File: config.mk
export PLATFORM = asap7
export DESIGN_NAME = sram22_rr_port_arbiter
export DESIGN_NICKNAME = d
export VERILOG_FILES = /design/src/rtl/sram22_rr_port_arbiter.sv
export SDC_FILE = /design/constraint.sdc
export NUM_CORES = 1
export LEC_CHECK = 0
export ABC_AREA = 0
export BUFFER_PORTS_ARGS = -buffer_cell BUFx4_ASAP7_75t_R
export CORE_MARGIN = 1
export CORE_UTILIZATION = 33
export CORNER = BC
export DETAILED_ROUTE_END_ITERATION = 6
export GPL_ROUTABILITY_DRIVEN = 1
export PLACE_DENSITY = 0.82
export SKIP_LAST_GASP = 1
export SLEW_MARGIN = 20
export SYNTH_ARGS = -nofsm -noshare
export SYNTH_HDL_FRONTEND = slang
export SYNTH_SLANG_ARGS = --single-unit
File: constraint.sdc
# times in ps, capacitances in fF
create_clock -name clk -period 154 [get_ports clk]
set_input_delay 7.7 -clock clk [delete_from_list [all_inputs] [get_ports clk]]
set_output_delay 7.7 -clock clk [all_outputs]
set_load 2 [all_outputs]
File: src/rtl/sram22_rr_port_arbiter.sv
// Round-robin arbiter sharing one single-port sram22 macro between NUM_REQ requesters,
// with an optional post-reset zero-fill of the array.
module sram22_rr_port_arbiter #(
    parameter int DATA_WIDTH     = 32,
    parameter int ADDR_WIDTH     = 9,
    parameter int WMASK_WIDTH    = 1,
    parameter int NUM_REQ        = 2,
    parameter int CLEAR_ON_RESET = 1
) (
    input  logic                             clk,
    input  logic                             rst,
    input  logic [NUM_REQ-1:0]               req_valid,
    output logic [NUM_REQ-1:0]               req_ready,
    input  logic [NUM_REQ-1:0]               req_we,
    input  logic [NUM_REQ*ADDR_WIDTH-1:0]    req_addr,
    input  logic [NUM_REQ*DATA_WIDTH-1:0]    req_wdata,
    output logic [NUM_REQ-1:0]               rsp_valid,
    output logic [DATA_WIDTH-1:0]            rsp_rdata,
    output logic                             init_done,
    output logic                             sram_we,
    output logic [WMASK_WIDTH-1:0]           sram_wmask,
    output logic [ADDR_WIDTH-1:0]            sram_addr,
    output logic [DATA_WIDTH-1:0]            sram_din,
    input  logic [DATA_WIDTH-1:0]            sram_dout
);

    localparam int PTR_W = (NUM_REQ > 1) ? $clog2(NUM_REQ) : 1;
    localparam logic [ADDR_WIDTH-1:0] LAST_ADDR = '1;

    typedef enum logic {
        ST_CLEAR,
        ST_RUN
    } state_t;

    state_t                  state_q, state_d;
    logic [ADDR_WIDTH-1:0]   clr_cnt_q, clr_cnt_d;
    logic [PTR_W-1:0]        rr_ptr_q, rr_ptr_d;
    logic [NUM_REQ-1:0]      rsp_valid_q, rsp_valid_d;
    logic                    init_done_q, init_done_d;

    logic [2*NUM_REQ-1:0]    valid_rot;
    logic [NUM_REQ-1:0]      grant;
    logic                    grant_any;
    int unsigned             grant_off;
    int unsigned             grant_pos;
    int unsigned             next_pos;

    // Rotate the valid vector so bit 0 is the requester the pointer favours,
    // pick the first set bit, then map the offset back to a requester index.
    always_comb begin
        valid_rot = {req_valid, req_valid} >> rr_ptr_q;
        grant_any = 1'b0;
        grant_off = 0;
        grant     = '0;
        for (int off = 0; off < NUM_REQ; off++) begin
            if (!grant_any && valid_rot[off]) begin
                grant_any = 1'b1;
                grant_off = off;
            end
        end
        grant_pos = int'(rr_ptr_q) + grant_off;
        if (grant_pos >= NUM_REQ) begin
            grant_pos = grant_pos - NUM_REQ;
        end
        next_pos = grant_pos + 1;
        if (next_pos >= NUM_REQ) begin
            next_pos = 0;
        end
        for (int i = 0; i < NUM_REQ; i++) begin
            if (grant_any && (grant_pos == i)) begin
                grant[i] = 1'b1;
            end
        end
    end

    always_comb begin
        state_d     = state_q;
        clr_cnt_d   = clr_cnt_q;
        rr_ptr_d    = rr_ptr_q;
        rsp_valid_d = '0;
        init_done_d = init_done_q;
        req_ready   = '0;
        sram_we     = 1'b0;
        sram_wmask  = '1;
        sram_addr   = '0;
        sram_din    = '0;

        case (state_q)
            ST_CLEAR: begin
                sram_we   = 1'b1;
                sram_addr = clr_cnt_q;
                clr_cnt_d = clr_cnt_q + ADDR_WIDTH'(1);
                if (clr_cnt_q == LAST_ADDR) begin
                    state_d     = ST_RUN;
                    init_done_d = 1'b1;
                end
            end
            ST_RUN: begin
                req_ready = grant;
                for (int i = 0; i < NUM_REQ; i++) begin
                    if (grant[i]) begin
                        sram_we   = req_we[i];
                        sram_addr = req_addr[i*ADDR_WIDTH +: ADDR_WIDTH];
                        sram_din  = req_wdata[i*DATA_WIDTH +: DATA_WIDTH];
                    end
                end
                if (grant_any) begin
                    rr_ptr_d    = PTR_W'(next_pos);
                    rsp_valid_d = grant & ~req_we;
                end
            end
            default: begin
                state_d = ST_CLEAR;
            end
        endcase

        // Nothing may reach the macro or a requester while reset is held.
        if (rst) begin
            req_ready = '0;
            sram_we   = 1'b0;
        end
    end

    always_ff @(posedge clk) begin
        if (rst) begin
            state_q     <= (CLEAR_ON_RESET != 0) ? ST_CLEAR : ST_RUN;
            clr_cnt_q   <= '0;
            rr_ptr_q    <= '0;
            rsp_valid_q <= '0;
            init_done_q <= (CLEAR_ON_RESET == 0);
        end else begin
            state_q     <= state_d;
            clr_cnt_q   <= clr_cnt_d;
            rr_ptr_q    <= rr_ptr_d;
            rsp_valid_q <= rsp_valid_d;
            init_done_q <= init_done_d;
        end
    end

    // A response still in flight when reset rises is dropped, never shown.
    assign rsp_valid = rst ? '0 : rsp_valid_q;
    assign rsp_rdata = sram_dout;
    assign init_done = init_done_q;

endmodule
* Word level (Yosys, flattened, before mapping)
Index checks and enable logic that the tools add are counted.
** Word-level totals
- Output and inout bits :: 80
- Input port bits :: 120
- Register bits :: 14
- Logic and storage cells :: 48
** Operators by class
- Bitwise logic cells :: 4
- Muxes and demuxes :: 22
- $add $sub $neg :: 4
- Reduce and logical (&&, ||, !) cells :: 8
- Eq/ne operators :: 2
- Shifts and indexed selects :: 1
- Magnitude comparators :: 2
** Operators by type and width (count)
- $mux 32 :: 4
- $ge 32x2->1 const B :: 2
- $add 1x32->32 :: 1
- $add 32x1->32 const B :: 1
- $eq 32x1->1 const B :: 1
- $logic_not 32->1 :: 1
- $sub 32x2->32 const B :: 1
- $mux 9 :: 2
- $pmux 9 s2 :: 1
- $mux 1 :: 11
- $add 9x1->9 const B :: 1
- $eq 9x9->1 const B :: 1
- $mux 2 :: 3
- $reduce_and 2->1 :: 2
- $shr 4x1->2 :: 1
- $logic_and 1x1->1 :: 3
- $reduce_or 3->1 :: 1
- $and 2x2->2 :: 1
- $not 1->1 :: 2
- $not 2->2 :: 1
- $pmux 1 s2 :: 1
- $logic_not 1->1 :: 1

* Depth between registers and ports, before layout
Gate-level depths: netlist of the first run.
- Word-level depth :: 15
- Gate-level depth with buffers :: 6
- Mapped depth without buffers :: 4

* Least setup slack after synthesis of the first run
Ideal clock, no wire load.
- Path type :: reg2reg
- Start :: register clr_cnt_q[4]
- End :: register init_done_q (netlist: init_done)
- Library setup time :: 14.4 ps
- Slack :: -5.3 ps
- Period minus slack after synthesis :: 159.3 ps
- Stages on the path, launching flop included :: 5
- Data required time :: 139.6 ps
- Data arrival time :: 144.9 ps
- Buffers on the path :: 0
- Cells stage by stage :: DFFHQNx1 > OR4x1 > OR4x2 > OR3x1 > AOI21x1
** Between the ends
- Longest elaborated chain between the ends :: 2
** RTL lines
- from (decl) :: RTL line 36 : logic [ADDR_WIDTH-1:0] clr_cnt_q, clr_cnt_d;
- from (signal assigned) :: RTL line 133 : clr_cnt_q <= clr_cnt_d;
- $eq 9x9->1 :: RTL line 93 : if (clr_cnt_q == LAST_ADDR) begin
- $reduce_and 2->1 (no line)
- to (signal assigned) :: RTL line 130 : init_done_q <= (CLEAR_ON_RESET == 0);
- to (signal assigned) :: RTL line 136 : init_done_q <= init_done_d;
- to (decl) :: RTL line 39 : logic init_done_q, init_done_d;
No other way between the ends.
A chain may end at the register's enable or synchronous reset.

* Worst setup path after layout of the first run
- Start :: register rr_ptr_q
- End :: output sram_din[0]
** Between the ends
- Longest elaborated chain between the ends :: 14
- Elaborated cells on any way between the ends :: 19
- Classes of those cells :: add/sub (2); order compare (1); eq/ne (1); shift (1); mux (9); reduce/logical (5)
** RTL lines
- from (decl) :: RTL line 37 : logic [PTR_W-1:0] rr_ptr_q, rr_ptr_d;
- from (signal assigned) :: RTL line 134 : rr_ptr_q <= rr_ptr_d;
- $shr 4x1->2 :: RTL line 51 : valid_rot = {req_valid, req_valid} >> rr_ptr_q;
- $mux 1 :: RTL line 56 : if (!grant_any && valid_rot[off]) begin
- $logic_not 1->1 :: RTL line 56
- $logic_and 1x1->1 :: RTL line 56
- $mux 1 :: RTL line 56
- $add 1x32->32 :: RTL line 61 : grant_pos = int'(rr_ptr_q) + grant_off;
- $sub 32x2->32 / $ge 32x2->1 (equally long branches) :: RTL line 63, 62
- $mux 32 :: RTL line 62 : if (grant_pos >= NUM_REQ) begin
- $logic_not 32->1 :: RTL line 70 : if (grant_any && (grant_pos == i)) begin
- $logic_and 1x1->1 :: RTL line 70
- $mux 1 :: RTL line 70
- $mux 32 :: RTL line 101 : if (grant[i]) begin
- $mux 32 (*) :: RTL line 101
- $mux 32 (*) :: RTL line 88 : case (state_q)
- to (decl) :: RTL line 23 : output logic [DATA_WIDTH-1:0] sram_din,
Every way passes the cells marked *; elsewhere a longest branch is shown, timed or not.

==> impl_metrics.tcl, run 1 <==
set metrics [dict create \
    grt_max_degree 37 \
    start_util_pct 33.5 \
    first_global_vias 2483 \
    max-clock-path-buffers 2 \
    min_path_type "in -> reg" \
    cts_tree "built" \
    gr-usage-all-layers_pct 8.19 \
    die_y_um 10.2 \
    drive_gt1_share_pct 68.4 \
    place.port_buffers 134 \
    multiInputGateArea_um2 13.6 \
    dp.cells 367 \
    wl_um 712 \
    ys_seq_elements 14 \
    critical_path.max_fanout 16 \
    hold_slack_ps 1.14 \
    dr_total_vias 2478 \
    avgSynthCellArea_um2 0.105 \
    critPathMaxStageDelay_ps 45 \
    finalClockSkew_ps 1.77 \
    synth_top_area_cell "DFFHQNx1" \
    cp.required_ps 146 \
    synth_top_area_share_pct 18.5 \
    drt_pass1_iterations 4 \
    vias_per_cell 6.59 \
    violations "negative setup slack" \
    clock_latency_ps 31 \
    num-nets-final 437 \
    netlist_area_um2 22.1 \
    clkSlewWorstSetupHoldPaths_ps 20 \
    synth_warnings 1 \
    synthTopCellsByCount "BUFx2, AND2x2, AO32x1" \
    htreeDepth 1 \
    cts_buffers 3 \
    synth_area_leaders "DFFHQNx1, AO32x1, BUFx2" \
    hold_violations 0 \
    syn_to_final_growth_pct 65.0 \
    rsz0062_at_grt "true" \
    tightest_slew_ps 50.1 \
    p_leak_nw 26.3 \
    crit_type "reg -> out" \
    synth.most_common_cell "BUFx2" \
    clock_sinks 14 \
    syn-num-nets 331 \
    ys.flop_type "DFFHQNx1" \
    dieArea_um2 104 \
    io-pin-count 200 \
    insertedDiodeCount 0 \
    cp.arrival_ps 182 \
    start_kind "flop" \
    final-setup-viol-count 45 \
    regArea_um2 4.08 \
    drtIter0Drc 78 \
    fin_crit_ps 190 \
    max_slew_margin_pct 84.4 \
    grt_pass1_wl_um 1100 \
    gp_congestion 0.577 \
    crit_family "compound AO/OA/AOI/OAI gates" \
    wire_per_inst_um 1.89 \
    core_area_um2 66.0 \
    timing.setup.tns_ps -1379 \
    dpl.hpwl_um 578 \
    ant_nets 0 \
    rrSetupSlack_ps -1 \
    cap_violations 0 \
    cp_slowest_cell "DFFHQNx1" \
    fmax_mhz 5280 \
    crit_buf_inv 2 \
    final.setup.worst_slack_ps -35.5 \
    final_cells 376 \
    ys_seq_area_share_pct 18.5 \
    ys_types 24 \
    syn_inst 211 \
    overflow 0 \
    crit_path_end_kind "output pin" \
    timing.final.crit_share_pct 123 \
    cp_cell_sequence "OA21x2 -> BUFx6f -> AO32x1 -> AND2x2 -> BUFx4" \
    outcome "finished, violations left" \
    ir_drop_v 0.00283 \
    cts_root_buf "BUFx2" \
    die_w_um 10.2 \
    powerDensity_mw_per_mm2 10600 \
    synthArstFlopShare_pct 0 \
    drc 0 \
    fillCellCount 347 \
    rows 30 \
    drv_slew 0 \
]
[layout make-up]
cell class / count / share of cell area [%]
Clock buffer: 4 / 0.920
Inverter: 15 / 1.84
Multi-Input combinational cell: 129 / 37.2
Sequential cell: 14 / 11.2
Tap cell: 60 / 4.80
Tie cell: 1 / 0.120
Timing Repair Buffer: 153 / 43.9
[logic make-up (layout without fill, tap and decap cells)]
logic type	Yosys count	after routing	share of synthesized area, %
compound gates	60	60	31.9
xor+xnor	2	2	1.45
buf+inv	67	172	20.3
flops	14	14	18.5
other cells	1	1	0.198
simple gates	67	67	27.8
[per-stage QoR]
| stage | utilization, % | power (mW) | instance area (um^2) | setup slack, ps |
|---|---|---|---|---|
| after global routing | 55.2 | 0.394 | 36.5 | -39.9 |
| after global placement | 53.4 | 0.296 | 35.2 | -0.0205 |
| after floorplan | - | 0.232 | 22.1 | -4.09 |
| after detailed placement | 53.4 | 0.297 | 35.2 | -0.702 |
| final | 55.2 | 0.385 | 36.5 | -35.5 |
| after CTS | 54.2 | 0.382 | 35.8 | -33.9 |
[path summary, 6_finish.rpt]
check / start / depth (start not counted) / end
setup / recovery: rr_ptr_q / 5 / sram_din[0]
setup reg to reg: clr_cnt_q[1] / 4 / init_done
hold reg to reg: init_done / 1 / init_done
hold / removal: rst / 3 / init_done
[metal layers]
metal | part of all wire (%) | wire length (um) | GRT usage (%)
M4 | 16 | 116 | 5.97
M3 | 43 | 308 | 15.4
M6 | 0.42 | 3 | 0.581
M5 | 9.7 | 69 | 3.82
M2 | 30 | 214 | 14.9
M7 | 0 | 0 | 0
[power by group]
| group | internal [mW] | switching [mW] |
|---|---|---|
| combinational | 0.107 | 0.0480 |
| clock | 0.0419 | 0.0470 |
| sequential | 0.139 | 0.00246 |
| total | 0.288 | 0.0974 |
[state kept, by name, indices dropped and copies added, names as in the netlist]
register	cells
rsp_valid_q	2
init_done	1
rr_ptr_q	1
state_q	1
clr_cnt_q	9
[tightest hold or removal path, cell delays in order]
cell,delay (ps)
BUFx2,10
BUFx4,20
AOI21x1,7
[placed cells by master (no fill, tap or decap), drive strengths merged]
master	synthesis	final
AND2	36	36
AND3	10	10
AO21	1	1
AO221	9	9
AO32	33	33
AOI21	2	2
BUF	52	157
DFFHQN	14	14
INV	15	15
NAND2	6	6
NOR2	5	5
OA21	13	13
OAI21	2	2
OR2	1	1
OR3	4	4
OR4	4	4
OR5	1	1
TIEHI	1	1
XNOR2	2	2
[repair_timing]
item,4_1_cts,5_1_grt
gates resized for setup,1,19
endpoints found under the hold margin,5,0
hold buffers,3,0
setup endpoints to repair,45,46
pin swaps,0,4
setup buffers,0,2
No activity file was read; power rests on OpenSTA's default activity.
==> run 2, diff against run 1 <==
--- a/config.mk
+++ b/config.mk
@@ -7,6 +7,7 @@
 export LEC_CHECK = 0
-export ABC_AREA = 0
+export ABC_AREA = 1
 export BUFFER_PORTS_ARGS = -buffer_cell BUFx4_ASAP7_75t_R
+export CORE_ASPECT_RATIO = 2
 export CORE_MARGIN = 1
-export CORE_UTILIZATION = 33
+export CORE_UTILIZATION = 37
 export CORNER = BC
@@ -14,3 +15,3 @@
 export GPL_ROUTABILITY_DRIVEN = 1
-export PLACE_DENSITY = 0.82
+export PLACE_DENSITY = 0.83
 export SKIP_LAST_GASP = 1
==> constraint.sdc (replaced) <==
# times in ps, capacitances in fF
create_clock -name clk -period 154 [get_ports clk]
set_input_delay 15.4 -clock clk [delete_from_list [all_inputs] [get_ports clk]]
set_output_delay 15.4 -clock clk [all_outputs]
set_load 2 [all_outputs]
==> run 2 against run 1 <==
Core utilization is 6.1 points higher. Final cell count is 18% higher. The flow still finishes with violations (negative setup slack). Sequential power hardly changed. Synthesized cell count is 8.1% higher. Largest power group unchanged. Non-clock buffer count is 22 higher. Via count is 1.4% higher. Synthesized area is 30% higher.
==> impl_metrics.tcl, run 2 <==
set metrics [dict create \
    netlist_area_um2 28.8 \
    hold_slack_ps 7.75 \
    critPathMaxStageDelay_ps 42 \
    wl_m4_um 86 \
    ys_types 27 \
    hold_violations 0 \
    dieArea_um2 119 \
    synth_area_leaders "AOI22x1, NOR2x2, DFFHQNx1" \
    gr-usage-all-layers_pct 8.23 \
    crit_buf_inv 4 \
    cp.required_ps 139 \
    grt_max_degree 19 \
    synth_top_area_share_pct 21.2 \
    drv_slew 0 \
    wire_per_inst_um 1.79 \
    num-nets-final 476 \
    io-pin-count 200 \
    htreeDepth 1 \
    synth_top_area_cell "AOI22x1" \
    final-setup-viol-count 44 \
    final_cell_mix "BUFx4, AOI22x1, NOR2x2" \
    cts_tree "built" \
    vias_per_cell 5.64 \
    critical_path.max_fanout 8 \
    fin_crit_ps 200 \
    final.setup.worst_slack_ps -46.4 \
    syn_to_final_growth_pct 60.4 \
    crit_path_end_kind "output pin" \
    rsz0062_at_grt "true" \
    cts_buffers 3 \
    dp_slack_ps -8.15 \
    drc 0 \
    clock_sinks 14 \
    synth_warnings 1 \
    cts_root_buf "BUFx4" \
    start_util_pct 38.2 \
    drtIter0Drc 17 \
    clock_latency_ps 37 \
    die_w_um 8.24 \
    ys.flop_type "DFFHQNx1" \
    ys_seq_area_share_pct 14.2 \
    synthArstFlopShare_pct 0 \
    cap_violations 0 \
    first_global_vias 2646 \
    place_area_um2 42.5 \
    fmax_mhz 4990 \
    wl_um 795 \
    dpl.hpwl_um 665 \
    ir_drop_v 0.00292 \
    utilization_pct 61.3 \
    rows 45 \
    gp_congestion 0.536 \
    start_kind "flop" \
    min_path_type "in -> reg" \
    max_slew_margin_pct 83.6 \
    wl_m2_um 217 \
    synthTopCellsByCount "AOI22x1, BUFx2, NOR2x2" \
    overflow 0 \
    timing.final.crit_share_pct 130 \
    drive_gt1_share_pct 64.8 \
    largest_reg_flops 9 \
    p_leak_nw 32.5 \
    tightest_slew_ps 52.4 \
    top_regs "clr_cnt_q x9, rsp_valid_q x2" \
    max-clock-path-buffers 2 \
    crit_family "buffers and inverters" \
    violations "negative setup slack" \
    grt_pass1_wl_um 1250 \
    drt_pass1_iterations 3 \
    cp_slowest_cell "DFFHQNx1" \
    syn-num-nets 348 \
    largest_register "clr_cnt_q" \
    avgSynthCellArea_um2 0.126 \
    ant_nets 0 \
    cp.arrival_ps 185 \
    syn_inst 228 \
    synth.most_common_cell "AOI22x1" \
    cp_cell_sequence "BUFx3 -> AOI21x1 -> BUFx3 -> BUFx6f -> AOI22x1 -> NOR2x2 -> BUFx6f" \
    place.port_buffers 134 \
    insertedDiodeCount 0 \
    die_y_um 14.5 \
    powerDensity_mw_per_mm2 9850 \
    layout_commonest_cell "BUFx4" \
    dr_total_vias 2512 \
    crit_type "reg -> out" \
    outcome "finished, violations left" \
    clkSlewWorstSetupHoldPaths_ps 14 \
    final_area_um2 46.2 \
    ys_seq_elements 14 \
    finalClockSkew_ps 1.45 \
    m3_length_um 409 \
    core_area_um2 75.5 \
]
-- run 2: routing by layer --
layer | track usage (%) | vias to the layer above | share of wire (%)
M2 | 14.2 | 1224 | 27
M5 | 4.88 | 6 | 10
M7 | 0 | - | 0
M4 | 2.49 | 115 | 11
M1 | - | 991 | -
M3 | 18.1 | 176 | 51
M6 | 0.281 | 0 | 0
-- run 2: timing repair --
action / 4_1_cts / 5_1_grt
endpoints found under the hold margin: 5 / 0
resized for setup: 62 / 6
gates cloned: 3 / 0
hold buffers: 3 / 0
pin swaps: 40 / 18
endpoints found under the setup margin: 45 / 47
setup buffers: 8 / 4
-- run 2: power by group --
part | total (mW) | internal (mW) | switching, mW
registers | 0.143 | 0.140 | 0.00365
logic | 0.212 | 0.118 | 0.0937
clock network | 0.100 | 0.0549 | 0.0455
-- run 2: kinds of logic after synthesis --
family	count (synthesis)	share of synthesized area (%)
compound gates	67	31.6
buf+inv	69	21.5
flops	14	14.2
other cells	1	0.152
simple gates	77	32.5
-- run 2: layout make-up --
class	count	area (um^2)
clock buffer	4	0.379
fill	383	29.2
inverter	17	0.875
multi-input combinational	144	18.8
sequential	14	4.10
tap	90	2.62
tie	1	0.0437
timing repair buffer	175	19.4
-- run 2: worst register-to-register path: stages (launching register included) --
cell      delay [ps]
DFFHQNx2          53
INVx5             11
BUFx3             17
NOR2x1             9
INVx2             12
NOR2x2            14
AOI21x1           11
OA21x2            17
-- run 2: path summary, 6_finish.rpt --
kind                            startpoint           end  slack, ps  cells past startpoint
worst max-delay path              rr_ptr_q  sram_din[25]        -46                      7
worst min-delay path                   rst     init_done          8                      3
worst max register to register     state_q  clr_cnt_q[4]          3                      7
worst min register to register   init_done     init_done         37                      1
-- run 2: per-stage QoR --
| step | TNS (ps) | power (mW) | std cells |
|---|---|---|---|
| floorplan | 0 | 0.278 | 228 |
| global placement | -120 | 0.340 | 424 |
| detailed placement | -162 | 0.342 | 424 |
| CTS | -1868 | 0.455 | 442 |
| global route | -2221 | 0.470 | 445 |
| finish | -1873 | 0.456 | 445 |
==> run 3, diff against run 2 <==
- CORE_UTILIZATION: 37 -> 44
- PLACE_DENSITY: 0.83 -> 0.89
- clock period: 154 -> 240 ps (I/O delays scaled with it)
==> run 3 against run 2 <==
The flow now finishes without violations. Final cell count down 8.5%. Sequential share of layout area up 1.1 points. Register-to-register slack better by 63 ps. Power down 38%. Largest cell class is now multi-input combinational cells.
==> impl_metrics.tcl, run 3 (synthesized netlist as in run 2, its figures left out) <==
set metrics [dict create \
    combPwrFrac_pct 41.9 \
    outcome "complete, no violations" \
    hold_violations 0 \
    largest_register "clr_cnt_q" \
    switching_power_mw 0.0872 \
    start_kind "flop" \
    hold_buffers 0 \
    timing.final.crit_share_pct 97.4 \
    io-pin-count 200 \
    p_int_mw 0.194 \
    final_cell_mix "BUFx4, AOI22x1, NOR2x2" \
    wl_um 745 \
    drc 0 \
    seq_power_share_pct 33.1 \
    wl_m2_um 234 \
    layout_commonest_cell "BUFx4" \
    max_slew_margin_pct 78.4 \
    wire_per_inst_um 1.83 \
    ir_drop_v 0.00376 \
    syn_to_final_growth_pct 43.1 \
    grt_pass1_wl_um 1200 \
    grt_max_degree 32 \
    core_area_um2 64.3 \
    crit_path_end_kind "output pin" \
    cap_violations 0 \
    cp_cell_sequence "AOI21x1 -> BUFx6f -> AOI22x1 -> NOR2x2 -> BUFx4" \
    max-clock-path-buffers 2 \
    largest_reg_flops 9 \
    m3_length_um 319 \
    critPathMaxStageDelay_ps 48 \
    dr_total_vias 2361 \
    powerDensity_mw_per_mm2 6810 \
    drive_gt1_share_pct 59.8 \
    cp.required_ps 216 \
    cp_slowest_cell "DFFHQNx1" \
    insertedDiodeCount 0 \
    postCtsSetupRepairBufs 0 \
    final_area_um2 41.2 \
    reg2regPathDepth 5 \
    finalClockSkew_ps 1.30 \
    htreeDepth 1 \
    ant_nets 0 \
    critical_path.max_fanout 21 \
    gp_congestion 0.555 \
    start_util_pct 44.8 \
    top_regs "clr_cnt_q x9, rsp_valid_q x2" \
    cp.arrival_ps 210 \
    clock_sinks 14 \
    tightest_slew_ps 69.3 \
    cts_tree "built" \
    drt_pass1_iterations 2 \
    dpl.hpwl_um 653 \
    rows 42 \
    crit_buf_inv 2 \
    die_y_um 13.4 \
    fin_crit_ps 234 \
    power.share.switching_pct 31.1 \
    rsz0062_at_grt "false" \
    place.port_buffers 134 \
    cts_root_buf "BUFx4" \
    drtIter0Drc 12 \
    cp_num_cells 5 \
    crit_type "reg -> out" \
    clock_latency_ps 37 \
    total_power_mw 0.281 \
    fmax_mhz 4280 \
    cts-resized-gates 0 \
    place_area_um2 40.8 \
    drv_slew 0 \
    clkPwrFrac_pct 25.0 \
    p_leak_nw 25.7 \
    fillCellCount 320 \
    crit_family "compound AO/OA/AOI/OAI gates" \
    dieArea_um2 104 \
    timing.setup.tns_ps 0 \
    vias_per_cell 5.80 \
    first_global_vias 2470 \
    clkSlewWorstSetupHoldPaths_ps 14 \
    overflow 0 \
    hold_slack_ps 4.46 \
    wl_m4_um 133 \
    holdPathStages 2 \
    min_path_type "in -> reg" \
    gr-usage-all-layers_pct 8.69 \
    cts_buffers 3 \
    die_w_um 7.72 \
    final-setup-viol-count 0 \
    num-nets-final 444 \
]
[run 3: final cells by class]
type                            instances  area, um^2  share of cell area (%)
Clock buffer                            4       0.423                    1.03
Inverter                               17       0.875                    2.12
Multi-Input combinational cell        144        18.5                    44.8
Sequential cell                        14        4.10                    9.93
Tap cell                               84        2.45                    5.94
Tie cell                                1      0.0437                   0.106
Timing Repair Buffer                  143        14.9                    36.1
[run 3: per-layer routing]
layer | vias to the layer above | GRT usage [%] | share of wire (%)
M5 | 30 | 2.19 | 6.3
M2 | 1147 | 18.8 | 31
M3 | 185 | 16.0 | 43
M1 | 927 | - | -
M7 | - | 0 | 0
M4 | 72 | 4.99 | 18
M6 | 0 | 1.29 | 1.2
[run 3: metrics by stage]
stage | setup slack [ps] | utilization (%) | instances
floorplan | 89.5 | - | 228
global placement | 53.8 | 63.5 | 403
detailed placement | 50.9 | 63.5 | 403
CTS | 9.62 | 64.1 | 407
global route | 1.15 | 64.1 | 407
finish | 6.31 | 64.1 | 407
[run 3: worst paths after layout]
kind,end,slack [ps],start
max,sram_din[21],6,rr_ptr_q
min,init_done,4,rst
max reg2reg,clr_cnt_q[1],66,state_q
min reg2reg,init_done,37,init_done
[run 3: power groups by stage]
| stage | Combinational (mW) | Clock (mW) | Sequential (mW) |
|---|---|---|---|
| final | 0.118 | 0.0702 | 0.0929 |
| after global routing | 0.122 | 0.0739 | 0.0930 |
| after CTS | 0.118 | 0.0710 | 0.0930 |
| after detailed placement | 0.118 | 0 | 0.0959 |
| after global placement | 0.117 | 0 | 0.0958 |
| after floorplan | 0.0847 | 0 | 0.0938 |
